--- src/rtl/core_sequencer.sv ---
// Multi-cycle control sequencer for the RV32 core: FETCH/DECODE/EXEC/MEM/WB strobes,
// wait-state handling with bus timeout, illegal-instruction trap, halt/resume and perf counters.
module core_sequencer #(
  parameter int MEM_TIMEOUT = 255,
  parameter int TO_WIDTH    = 8,
  parameter int CNT_WIDTH   = 64
) (
  input  logic                 clk,
  input  logic                 rst,
  input  logic                 mem_ready,
  input  logic                 illegal_instr,
  input  logic                 is_load,
  input  logic                 is_store,
  input  logic                 halt_req,
  input  logic                 trap_ack,
  output logic                 fetch_en,
  output logic                 decode_en,
  output logic                 exec_en,
  output logic                 wb_en,
  output logic                 mem_ren,
  output logic                 mem_wen,
  output logic                 data_phase,
  output logic                 trap,
  output logic [2:0]           trap_cause,
  output logic                 halted,
  output logic [2:0]           state,
  output logic [CNT_WIDTH-1:0] cycle_cnt,
  output logic [CNT_WIDTH-1:0] instret_cnt
);

  typedef enum logic [2:0] {
    S_NONE   = 3'd0,
    S_FETCH  = 3'd1,
    S_DECODE = 3'd2,
    S_EXEC   = 3'd3,
    S_MEM    = 3'd4,
    S_WB     = 3'd5,
    S_TRAP   = 3'd6,
    S_HALT   = 3'd7
  } state_t;

  localparam logic [TO_WIDTH-1:0]  TIMEOUT_VAL = TO_WIDTH'(MEM_TIMEOUT);
  localparam logic [TO_WIDTH-1:0]  WAIT_ONE    = 1;
  localparam logic [CNT_WIDTH-1:0] CNT_ONE     = 1;

  state_t              state_reg;
  state_t              state_next;
  state_t              fetch_target;
  logic [TO_WIDTH-1:0] wait_reg;
  logic                load_reg;
  logic                load_next;
  logic [2:0]          cause_next;
  logic                retire;
  logic                timeout;
  logic                waiting;

  assign state = state_reg;

  always_comb begin
    state_next   = state_reg;
    load_next    = load_reg;
    cause_next   = trap_cause;
    retire       = 1'b0;
    // Any path back to FETCH is diverted to HALT at an instruction boundary.
    fetch_target = halt_req ? S_HALT : S_FETCH;
    timeout      = (MEM_TIMEOUT != 0) && (wait_reg == TIMEOUT_VAL) && !mem_ready;
    case (state_reg)
      S_NONE:   state_next = fetch_target;
      S_FETCH: begin
        if (mem_ready) begin
          state_next = S_DECODE;
        end else if (timeout) begin
          state_next = S_TRAP;
          cause_next = 3'd1;
        end
      end
      S_DECODE: begin
        if (illegal_instr) begin
          state_next = S_TRAP;
          cause_next = 3'd2;
        end else begin
          state_next = S_EXEC;
        end
      end
      S_EXEC: begin
        if (is_load || is_store) begin
          state_next = S_MEM;
          load_next  = is_load;
        end else begin
          state_next = fetch_target;
          retire     = 1'b1;
        end
      end
      S_MEM: begin
        if (mem_ready) begin
          if (load_reg) begin
            state_next = S_WB;
          end else begin
            state_next = fetch_target;
            retire     = 1'b1;
          end
        end else if (timeout) begin
          state_next = S_TRAP;
          cause_next = load_reg ? 3'd3 : 3'd4;
        end
      end
      S_WB: begin
        state_next = fetch_target;
        retire     = 1'b1;
      end
      S_TRAP: begin
        if (trap_ack) begin
          state_next = fetch_target;
          cause_next = 3'd0;
        end
      end
      S_HALT: begin
        if (!halt_req) state_next = S_FETCH;
      end
      default:  state_next = S_NONE;
    endcase
  end

  // A wait is a FETCH or MEM cycle that holds in place; every entry restarts the count.
  assign waiting = (state_next == state_reg) && ((state_reg == S_FETCH) || (state_reg == S_MEM));

  always_ff @(posedge clk) begin
    if (rst) begin
      state_reg   <= S_NONE;
      wait_reg    <= '0;
      load_reg    <= 1'b0;
      fetch_en    <= 1'b0;
      decode_en   <= 1'b0;
      exec_en     <= 1'b0;
      wb_en       <= 1'b0;
      mem_ren     <= 1'b0;
      mem_wen     <= 1'b0;
      data_phase  <= 1'b0;
      trap        <= 1'b0;
      trap_cause  <= 3'd0;
      halted      <= 1'b0;
      cycle_cnt   <= '0;
      instret_cnt <= '0;
    end else begin
      state_reg   <= state_next;
      wait_reg    <= waiting ? wait_reg + WAIT_ONE : '0;
      load_reg    <= load_next;
      fetch_en    <= (state_next == S_FETCH);
      decode_en   <= (state_next == S_DECODE);
      exec_en     <= (state_next == S_EXEC);
      wb_en       <= (state_next == S_WB);
      mem_ren     <= (state_next == S_FETCH) || ((state_next == S_MEM) && load_next);
      mem_wen     <= (state_next == S_MEM) && !load_next;
      data_phase  <= (state_next == S_MEM);
      trap        <= (state_next == S_TRAP);
      trap_cause  <= cause_next;
      halted      <= (state_next == S_HALT);
      cycle_cnt   <= cycle_cnt + CNT_ONE;
      if (retire) instret_cnt <= instret_cnt + CNT_ONE;
    end
  end

endmodule

--- config.mk ---
export PLATFORM = asap7
export DESIGN_NAME = core_sequencer
export DESIGN_NICKNAME = d
export VERILOG_FILES = /design/src/rtl/core_sequencer.sv
export SDC_FILE = /design/constraint.sdc
export NUM_CORES = 1
export LEC_CHECK = 0
export BUFFER_PORTS_ARGS = -buffer_cell BUFx4_ASAP7_75t_R
export CAP_MARGIN = 0
export CORE_MARGIN = 1
export CORE_UTILIZATION = 55
export CORNER = TC
export CTS_CLUSTER_SIZE = 14
export DETAILED_ROUTE_END_ITERATION = 16
export PLACE_DENSITY = 0.79
export SETUP_SLACK_MARGIN = 50.0
export SYNTH_ARGS = -nofsm -noshare
export SYNTH_HDL_FRONTEND = slang
export SYNTH_SLANG_ARGS = --single-unit
export TNS_END_PERCENT = 100
--- constraint.sdc ---
# times in ps, capacitances in fF
create_clock -name clk -period 460 [get_ports clk]
set_input_delay 115 -clock clk [delete_from_list [all_inputs] [get_ports clk]]
set_output_delay 115 -clock clk [all_outputs]
set_load 5 [all_outputs]
======== Word-level counts from Yosys, hierarchy flattened ========
Cells that the tools add are included.
W data, S select, Z words.
operators by class
  add/subtract/negate cells ............... 3
  multiply operators ...................... 0
  divide/modulo/power cells ............... 0
  $lt $le $gt $ge ......................... 0
  equality and inequality tests ........... 22
  shifts and indexed selects .............. 0
  muxes and demuxes ....................... 24
  bitwise operators ....................... 1
  reduce and logical (&&, ||, !) cells .... 14
operator list
  cell                     count
  $add A64 B1 Y64 const B  2
  $mux W3                  16
  $eq A3 B3 Y1 const B     8
  $pmux W3 S7              1
  $eq A3 B2 Y1 const B     4
  $ne A2 B2 Y1 const B     6
  $pmux W3 S4              1
  $add A8 B1 Y8 const B    1
  $eq A8 B8 Y1 const B     1
  $reduce_and A7 Y1        1
  $eq A3 B1 Y1 const B     2
  $mux W1                  5
  $logic_and A1 B1 Y1      4
  $reduce_bool A4 Y1       1
  $reduce_or A2 Y1         2
  $eq A3 B3 Y1             1
  $logic_not A3 Y1         1
  $logic_or A1 B1 Y1       3
  $pmux W1 S3              1
  $logic_not A1 Y1         2
  $not A1 Y1               1
storage, ports and cells
  bits in registers ....................... 152
  latch bits .............................. 0
  memory bits (writable) .................. 0
  memory bits (read-only) ................. 0
  input bits .............................. 8
  output and inout port bits .............. 143
  logic and storage cells ................. 79
  memories kept ........................... 0

======== Logic depth before layout (Yosys ltp) ========
Gate-level depths: netlist of the first run.
  word-level depth ........................ 9
  depth in mapped cells ................... 10
  depth with buffers taken out ............ 6

======== Worst setup path before layout of the first run ========
Ideal clock, no wire load.
  path type ............................... input to register
  start point ............................. in mem_ready
  end point ............................... reg instret_cnt[52]
  library setup time ...................... 20.6 ps
  arrival ................................. 352.9 ps
  data required time ...................... 439.4 ps
  slack ................................... 86.5 ps
  stages on the path ...................... 9
  path buffers ............................ 3
  cells stage by stage .................... BUFx2 -> NAND2x1 -> AO211x2 -> AO21x1 -> BUFx2 -> OR3x1 -> BUFx2 -> OR4x1 -> NAND2x1
on the way
  cells in the longest elaborated chain, start to end .. 2
RTL lines
  item                  RTL line  RTL
  from (decl)           10        input logic mem_ready,
  $mux W1               95        if (mem_ready) begin
  $pmux W1 S3           67        case (state_reg)
  to (signal assigned)  159       if (retire) instret_cnt <= instret_cnt + CNT_ONE;
  to (decl)             28        output logic [CNT_WIDTH-1:0] instret_cnt
No other way between the ends.
A chain may end at the register's enable or synchronous reset.

======== Worst setup path after layout of the first run ========
  start point ............................. reg cycle_cnt[3]
  end point ............................... reg cycle_cnt[57]
on the way
  cells in the longest elaborated chain, start to end .. 1
RTL lines
  item                    RTL line  RTL
  from (decl)             27        output logic [CNT_WIDTH-1:0] cycle_cnt,
  from (signal assigned)  158       cycle_cnt <= cycle_cnt + CNT_ONE;
  $add A64 B1 Y64         158
No other way between the ends.

==> results of run 1 <==
-- layer usage --
metal	vias to the layer above	global-route usage (%)
M7	-	0
M6	0	0
M5	2	3.07
M4	110	3.58
M3	523	20.6
M2	4711	25.2
M1	3517	-
-- where the power goes --
group	leakage (nW)	switching, mW	total [mW]	internal [mW]
logic	101	0.102	0.181	0.0786
registers	33.3	0.0137	0.434	0.420
clock network	8.60	0.190	0.407	0.217
-- metrics by stage --
step                worst slack [ps]  utilization [%]  instance area (µm²)  cells
global route                    56.8             67.4                  139   1200
CTS                             72.7             67.4                  139   1200
floorplan                       86.5                -                  115    943
detailed placement              44.2             63.8                  132   1168
global placement                45.0             63.8                  132   1168
finish                          69.3             67.4                  139   1200
-- cell families after synthesis --
| logic type | Yosys count | synth area share (%) |
|---|---|---|
| and+or+nand+nor | 416 | 33.5 |
| xor gates and xnor gates | 30 | 4.17 |
| buffers and inverters | 198 | 8.75 |
| AOI/OAI and AO/OA | 147 | 15.1 |
| DFF | 152 | 38.4 |
-- Yosys cell counts, drive strengths merged --
| cell | count |
|---|---|
| DFFHQN | 152 |
| AOI211 | 6 |
| AO32 | 2 |
| XOR2 | 1 |
| AND3 | 63 |
| AOI221 | 2 |
| BUF | 43 |
| AOI22 | 1 |
| AND4 | 2 |
| INV | 155 |
| OAI22 | 1 |
| OA211 | 23 |
| XNOR2 | 29 |
| AO221 | 3 |
| OR5 | 25 |
| OR2 | 38 |
| AO211 | 2 |
| AOI21 | 16 |
| OA21 | 12 |
| OR4 | 86 |
| AO222 | 1 |
| AND2 | 40 |
| NOR3 | 3 |
| NOR2 | 38 |
| OR3 | 82 |
| OAI21 | 60 |
| AND5 | 1 |
| AO21 | 18 |
| NAND2 | 38 |
-- cell type report --
cell class	instances	area (µm²)
clock inverters	13	3.22
flip-flops and latches	152	44.3
repair buffers	162	16.5
inverters	155	6.82
clock buffers	19	4.24
fillers	1085	67.3
multi-input cells	593	60.9
well taps	106	3.09
-- path summary, 6_finish.rpt --
path	endpoint	slack, ps	cells past startpoint
setup / recovery	cycle_cnt[57]	69	6
hold / removal	cycle_cnt[52]	60	1
setup reg to reg	cycle_cnt[57]	69	6
hold reg to reg	cycle_cnt[52]	60	1
==> results.toml, run 1 <==
[setup_path]
cp_top_family = "simple AND/OR/NAND/NOR gates"
reg2reg_from = "cycle_cnt[3]"
crit_arrival_ps = 468
cp_cell_sequence = "OR5x1 -> OR4x1 -> OR3x1 -> OR3x1 -> OR3x1 -> AND2x2"
cp_slowest_cell = "OR3x1"
cp_max_fo = 16
worst_setup_path_start_kind = "flip-flop"
cp-end-kind = "flip-flop"
setup.worst_path.start = "cycle_cnt[3]"
critPathBufInv = 0
critPathKind = "reg2reg"
required_ps = 538
crit_top_cell = "OR3x1"
max_stage_delay_ps = 78

[floorplanning]
initial_utilization_pct = 55.9
dieWidth_um = 16.5
rows = 53
die_area_um2 = 271
die_h_um = 16.5
io_pins = 151
core_region_area_um2 = 206

[yosys]
synth_area_leaders = "DFFHQNx1 38%, OR4x1 7.6%, OR3x1 6.2%, OAI21x1 6.1%, INVx1 5.8%"
synthCells = 943
synth_cell_type_count = 33
ys_seq_elements = 152
avgSynthCellArea_um2 = 0.122
synth_top_area_share_pct = 38.4
yosysSeqAreaShare_pct = 38.4
synth.largest_area_cell = "DFFHQNx1"
syn_area_um2 = 115
ys.warnings.count = 1
synth_nets = 951

[global_routing]
grt_pass1_vias = 8163
grt_pass1_wl_um = 3810
grt_usage_pct = 10.7
grt.overflow.total = 0
grt_start_max_net_pins = 54

[clocking]
cts_root_buf = "BUFx4"
htreeDepth = 4
tritoncts = "built"
clockBufferDepth = 2
clk_latency_ps = 88
hold_buffers = 0
postCtsSetupBuffers = 0
numCtsBuffers = 17
clk_pin_slew_ps = 21
cts.sinks = 152
cts_resized = 0

[sta]
worst_hold_slack_ps = 60.1
fin_crit_ps = 391
tns_ps = 0
hold_viol_final = 0
setup_viol_count_final = 0
timing.fmax_ghz = 2.56
slew_headroom_pct = 53.7
final.setup_skew_ps = 8.81
report.final.slew_viol_count = 0
rsz0062_at_grt = "no"
period_share_pct = 84.9
tightestPinTransition_ps = 148

[routing]
m4_length_um = 265
m3WireLength_um = 1120
num_vias = 8863
drt_iter0_drc = 218
drc = 0
avgRoutedWirePerCell_um = 2.00
antenna_left = 0
wl_um = 2400
dr.pass1.iters = 4
viasPerCell = 7.39
wl_m2_um = 921
top_layer_used = "M6"

[pwr]
ir_worst_vdd_mv = 2.97
powerDensity_nw_per_um2 = 7350
p_leak_nw = 143
total_power_mw = 1.02

[hold_path]
hp-class = "reg2reg"
hp-start = "cycle_cnt[52]"

[cells_and_area]
nNetsFinal = 1089
syn_to_final_growth_pct = 20.6
drive_above_1_share_pct = 31.3
layout_common_cells = "153 x INVx1, 152 x DFFHQNx1, 151 x BUFx4"
final_common_cell = "INVx1"
n_antenna_cell = 0

[flow_run]
drv_cap = 0

[placed_design]
gp_congestion = 0.581
hpwl_um = 1810
io_buffers = 150

[run_status]
status = "completed"
Note: power is estimated with default switching activity, not from simulation.
==> inputs of run 2 (changes only) <==
--- a/config.mk
+++ b/config.mk
@@ -8,7 +8,7 @@
 export BUFFER_PORTS_ARGS = -buffer_cell BUFx4_ASAP7_75t_R
 export CAP_MARGIN = 0
 export CORE_MARGIN = 1
-export CORE_UTILIZATION = 55
+export CORE_UTILIZATION = 52
 export CORNER = TC
 export CTS_CLUSTER_SIZE = 14
 export DETAILED_ROUTE_END_ITERATION = 16
==> constraint.sdc (replaced) <==
# times in ps, capacitances in fF
create_clock -name clk -period 340 [get_ports clk]
set_input_delay 85 -clock clk [delete_from_list [all_inputs] [get_ports clk]]
set_output_delay 85 -clock clk [all_outputs]
set_load 5 [all_outputs]
==> results.toml, run 2 (synthesized netlist as in run 1, its figures left out) <==
[hold_path]
hp-class = "in2reg"
min_to = "cycle_cnt[17]"
hold_depth = 2
hp-start = "rst"

[setup_path]
cp_cell_sequence = "OR4x1 -> OR5x1 -> OR3x1 -> OR4x1 -> BUFx6f -> OAI21x1 -> AND3x1"
max_stage_delay_ps = 65
cp_top_family = "simple AND/OR/NAND/NOR gates"
worst_setup_path_start_kind = "flip-flop"
cp_slowest_cell = "DFFHQNx1"
critPathBufInv = 1
cp-end-kind = "flip-flop"
required_ps = 410
crit_arrival_ps = 401
rr_worst_depth = 7
crit_top_cell = "OR4x1"
regToRegEndpoint = "instret_cnt[50]"
reg2reg_from = "instret_cnt[14]"
r2r_slack_ps = 9
critPathKind = "reg2reg"
cp_max_fo = 6

[global_routing]
grt.overflow.total = 0
grt_usage_pct = 12.2
grt_pass1_vias = 9584
grt_pass1_wl_um = 4580
grt_start_max_net_pins = 58

[pwr]
powerDensity_nw_per_um2 = 8290
p_leak_nw = 235
total_power_mw = 1.45
ir_worst_vdd_mv = 4.43

[clocking]
clk_latency_ps = 88
numCtsBuffers = 17
clk_pin_slew_ps = 16
tritoncts = "built"
clockBufferDepth = 2
hold_buffers = 0
cts_root_buf = "BUFx4"
cts.sinks = 152
htreeDepth = 4

[cells_and_area]
fin_cells = 1535
n_antenna_cell = 0
final_util_pct = 80.5
final_common_cell = "BUFx3"
layout_common_cells = "303 x BUFx3, 152 x DFFHQNx1, 106 x BUFx6f"
fill_cells = 841
drive_above_1_share_pct = 52.8
syn_to_final_growth_pct = 51.2
stdcell_area_um2 = 174
nNetsFinal = 1422

[sta]
timing.fmax_ghz = 3.02
fin_crit_ps = 331
hold_viol_final = 0
rsz0062_at_grt = "yes"
slew_headroom_pct = 74.8
final.setup_skew_ps = 8.11
period_share_pct = 97.5
report.final.slew_viol_count = 0
tightestPinTransition_ps = 80.6
setup_viol_count_final = 0

[floorplanning]
die_h_um = 16.9
core_region_area_um2 = 217
die_area_um2 = 285
io_pins = 151
dieWidth_um = 16.9
initial_utilization_pct = 53.2
rows = 54

[routing]
m4_length_um = 367
drt_iter0_drc = 211
top_layer_used = "M6"
viasPerCell = 7.22
wl_m2_um = 1080
avgRoutedWirePerCell_um = 2.14
num_vias = 11100
drc = 0
antenna_left = 0
dr.pass1.iters = 4
wl_um = 3290
m3WireLength_um = 1750

[run_status]
status = "completed"

[placed_design]
gp_congestion = 0.588
dpl_cell_area_um2 = 144
io_buffers = 150
hpwl_um = 2000
dpl.cell_count = 1297

[flow_run]
drv_cap = 0
==> run 2: cell types whose count changed in the layout (fill, tap and decap cells not counted), moves of 5 or more <==
cell | before | now
BUFx3 | 10 | 303
BUFx6f | 2 | 106
BUFx4 | 151 | 56
INVx1 | 153 | 87
INVx2 | 1 | 43
BUFx4f | 0 | 31
INVx3 | 2 | 24
INVx5 | 0 | 5
==> run 2: routing by layer <==
layer / up-vias / global-route usage, %
M4: 139 / 3.67
M3: 917 / 26.2
M5: 2 / 2.56
M6: 0 / 0
M7: - / 0
M1: 4183 / -
M2: 5841 / 26.6
==> run 2: where the power goes <==
part / switching, mW / internal, mW
Combinational: 0.167 / 0.157
Sequential: 0.0126 / 0.569
Clock: 0.230 / 0.309
==> run 2: timing repair <==
| action | CTS | global route |
|---|---|---|
| gates resized for setup | 135 | 175 |
| cloned | 1 | 0 |
| pin swaps | 87 | 65 |
| setup buffers | 112 | 93 |
| setup endpoints to repair | 175 | 220 |
==> run 2: layout make-up <==
type                       count  area [µm²]  share of cell area [%]
timing repair buffer         495        51.3                    29.4
sequential                   152        44.3                    25.4
clock inverter                10        1.12                   0.644
multi-input combinational    593        61.4                    35.2
tap                          108        3.15                    1.81
inverter                     155        8.24                    4.73
clock buffer                  22        4.77                    2.74
==> run 2: worst max-delay path by stage <==
stage / endpoint / slack, ps / startpoint / cells after the start
2_1_floorplan: cycle_cnt[34] / -15 / cycle_cnt[3] / 8
3_3_place_gp: instret_cnt[47] / -22 / is_load / 6
3_5_place_dp: instret_cnt[47] / -26 / is_load / 6
4_1_cts: cycle_cnt[55] / 12 / cycle_cnt[9] / 7
5_1_grt: instret_cnt[50] / 5 / instret_cnt[14] / 7
6_report: instret_cnt[50] / 9 / instret_cnt[14] / 7
==> run 2: worst register-to-register path, stage by stage (launching register included) <==
cell      delay [ps]
DFFHQNx1          65
OR4x1             47
OR5x1             50
OR3x1             38
OR4x1             51
BUFx6f            26
OAI21x1           13
AND3x1            27
==> run 2: through the flow <==
stage	TNS, ps	hold WS [ps]	setup slack [ps]
floorplan	-119	56.4	-15.5
detailed placement	-555	58.1	-25.7
global placement	-422	58.8	-21.8
global route	0	26.3	5.50
CTS	0	30.5	11.5
finish	0	31.0	8.62
==> inputs of run 3 (changes only) <==
--- a/config.mk
+++ b/config.mk
@@ -5,10 +5,11 @@
 export SDC_FILE = /design/constraint.sdc
 export NUM_CORES = 1
 export LEC_CHECK = 0
+export ABC_AREA = 1
 export BUFFER_PORTS_ARGS = -buffer_cell BUFx4_ASAP7_75t_R
 export CAP_MARGIN = 0
 export CORE_MARGIN = 1
-export CORE_UTILIZATION = 52
+export CORE_UTILIZATION = 53
 export CORNER = TC
 export CTS_CLUSTER_SIZE = 14
 export DETAILED_ROUTE_END_ITERATION = 16
==> results.toml, run 3 <==
[sta]
fin_crit_ps = 317
final.setup_skew_ps = 8.10
rsz0062_at_grt = "yes"
fin_ws_ps = 22.9
period_share_pct = 93.3
tns_ps = 0
setup_viol_count_final = 0
timing.fmax_ghz = 3.15
hold_viol_final = 0
slew_headroom_pct = 56.0
report.final.slew_viol_count = 0
tightestPinTransition_ps = 141

[clocking]
hold_buffers = 0
numCtsBuffers = 17
clockBufferDepth = 2
clk_latency_ps = 87
cts_root_buf = "BUFx4"
htreeDepth = 4
tritoncts = "built"
cts.sinks = 152
clk_pin_slew_ps = 18

[floorplanning]
die_area_um2 = 326
dieWidth_um = 18.1
core_region_area_um2 = 255
io_pins = 151
die_h_um = 18.1
rows = 59
initial_utilization_pct = 53.5

[cells_and_area]
drive_above_1_share_pct = 47.2
layout_common_cells = "220 x BUFx3, 151 x DFFHQNx1, 145 x NOR2x1"
multi_input_area_um2 = 83.8
fill_cells = 1147
fin_cells = 1687
final_common_cell = "BUFx3"
final_util_pct = 74.4
n_antenna_cell = 0
syn_to_final_growth_pct = 39.0
seq_area_um2 = 44.3
nNetsFinal = 1564

[placed_design]
gp_congestion = 0.582
dpl.cell_count = 1426
io_buffers = 150
preCtsSetupSlack_ps = 7.29
hpwl_um = 2220

[yosys]
yosysSeqAreaShare_pct = 32.4
syn_area_um2 = 137
synthCells = 1158
avgSynthCellArea_um2 = 0.118
synth_area_leaders = "DFFHQNx1 32%, NOR2x1 10%, NAND2x1 7.5%, INVx1 6.5%, AND3x1 5.5%"
ys_seq_elements = 152
synth.largest_area_cell = "DFFHQNx1"
yosys-top-cells-count = "204 x INVx1, 160 x NOR2x1, 152 x DFFHQNx1"
synth_top_area_share_pct = 32.4
synth_nets = 1166
async_reset_ff_share_pct = 0
ys.warnings.count = 1
synth_ff_type = "DFFHQNx1"
synth_cell_type_count = 38
yosysMostFrequentCell = "INVx1"

[setup_path]
rr_worst_depth = 11
cp-end-kind = "flip-flop"
required_ps = 412
critPathKind = "reg2reg"
r2r_slack_ps = 23
cp_cell_sequence = "BUFx6f -> INVx8 -> NOR3x2 -> AOI21x1 -> BUFx3 -> AOI21x1 -> NAND2x1 -> NOR3x2 -> BUFx3 -> AOI21x1 -> OA21x2"
max_stage_delay_ps = 55
crit_arrival_ps = 389
cp_max_fo = 6
reg2reg_from = "state[1]"
cp_slowest_cell = "DFFHQNx1"
worst_setup_path_start_kind = "flip-flop"
crit_top_cell = "AOI21x1"
setup.worst_path.start = "state[1]"

[hold_path]
hp-class = "in2reg"
hold_depth = 3
hp-start = "illegal_instr"

[pwr]
total_power_mw = 1.63
ir_worst_vdd_mv = 5.98
powerDensity_nw_per_um2 = 8570
p_leak_nw = 219

[global_routing]
grt_pass1_wl_um = 4910
grt_start_max_net_pins = 59
grt.overflow.total = 0
busiest_layer = "M2"
gr-usage-m2_pct = 26.2
grt_usage_pct = 11.5
grtUsagem4_pct = 2.61
grt_pass1_vias = 10200
grtUsagem3_pct = 24.5

[routing]
wl_um = 3420
num_vias = 11400
drt_iter0_drc = 209
dr.pass1.iters = 4
avgRoutedWirePerCell_um = 2.02
viasPerCell = 6.78
antenna_left = 0
drc = 0

[flow_run]
drv_cap = 0

[run_status]
status = "completed"
run 3: layout make-up:
class | count | share of cell area [%]
Clock buffer | 21 | 2.32
Clock inverter | 11 | 1.06
Inverter | 214 | 5.89
Multi-Input combinational cell | 767 | 44.1
Sequential cell | 152 | 23.3
Tap cell | 118 | 1.81
Timing Repair Buffer | 404 | 21.6
run 3: metrics by stage:
step                hold slack [ps]  area, µm²
floorplan                      54.8        138
global placement               57.1        156
detailed placement             58.0        156
CTS                            36.8        176
global route                   35.7        190
finish                         38.5        190
run 3: critical path: cells and delay by family (launching register included):
kind / cells / cell delay (ps)
compound gates: 4 / 77
buf+inv: 4 / 99
flops: 1 / 55
simple gates: 3 / 65
run 3: logic make-up after synthesis:
logic type,count (synthesis),share of synthesized area (%)
AOI/OAI and AO/OA,195,15.5
xor gates and xnor gates,15,1.76
buffers and inverters,240,9.11
DFF,152,32.4
and+or+nand+nor,556,41.2
run 3: metal layers:
layer | share of wire [%] | wire, µm
M7 | 0 | 0
M6 | 0 | 0
M5 | 2.0 | 68
M4 | 11 | 377
M3 | 53 | 1800
M2 | 34 | 1170
run 3: timing repair:
item | 4_1_cts | 5_1_grt
gates cloned | 0 | 2
pin swaps | 57 | 65
resized for setup | 94 | 137
setup endpoints to repair | 188 | 191
setup buffers | 121 | 106
run 3: worst paths after layout:
path,to
max,instret_cnt[40]
min,exec_en
min reg2reg,cycle_cnt[60]
max reg2reg,instret_cnt[40]
run 3: where the power goes:
part,internal [mW],leakage [nW],switching [mW]
clock,0.292,8.14,0.243
sequential,0.566,33.4,0.00963
combinational,0.228,178,0.291
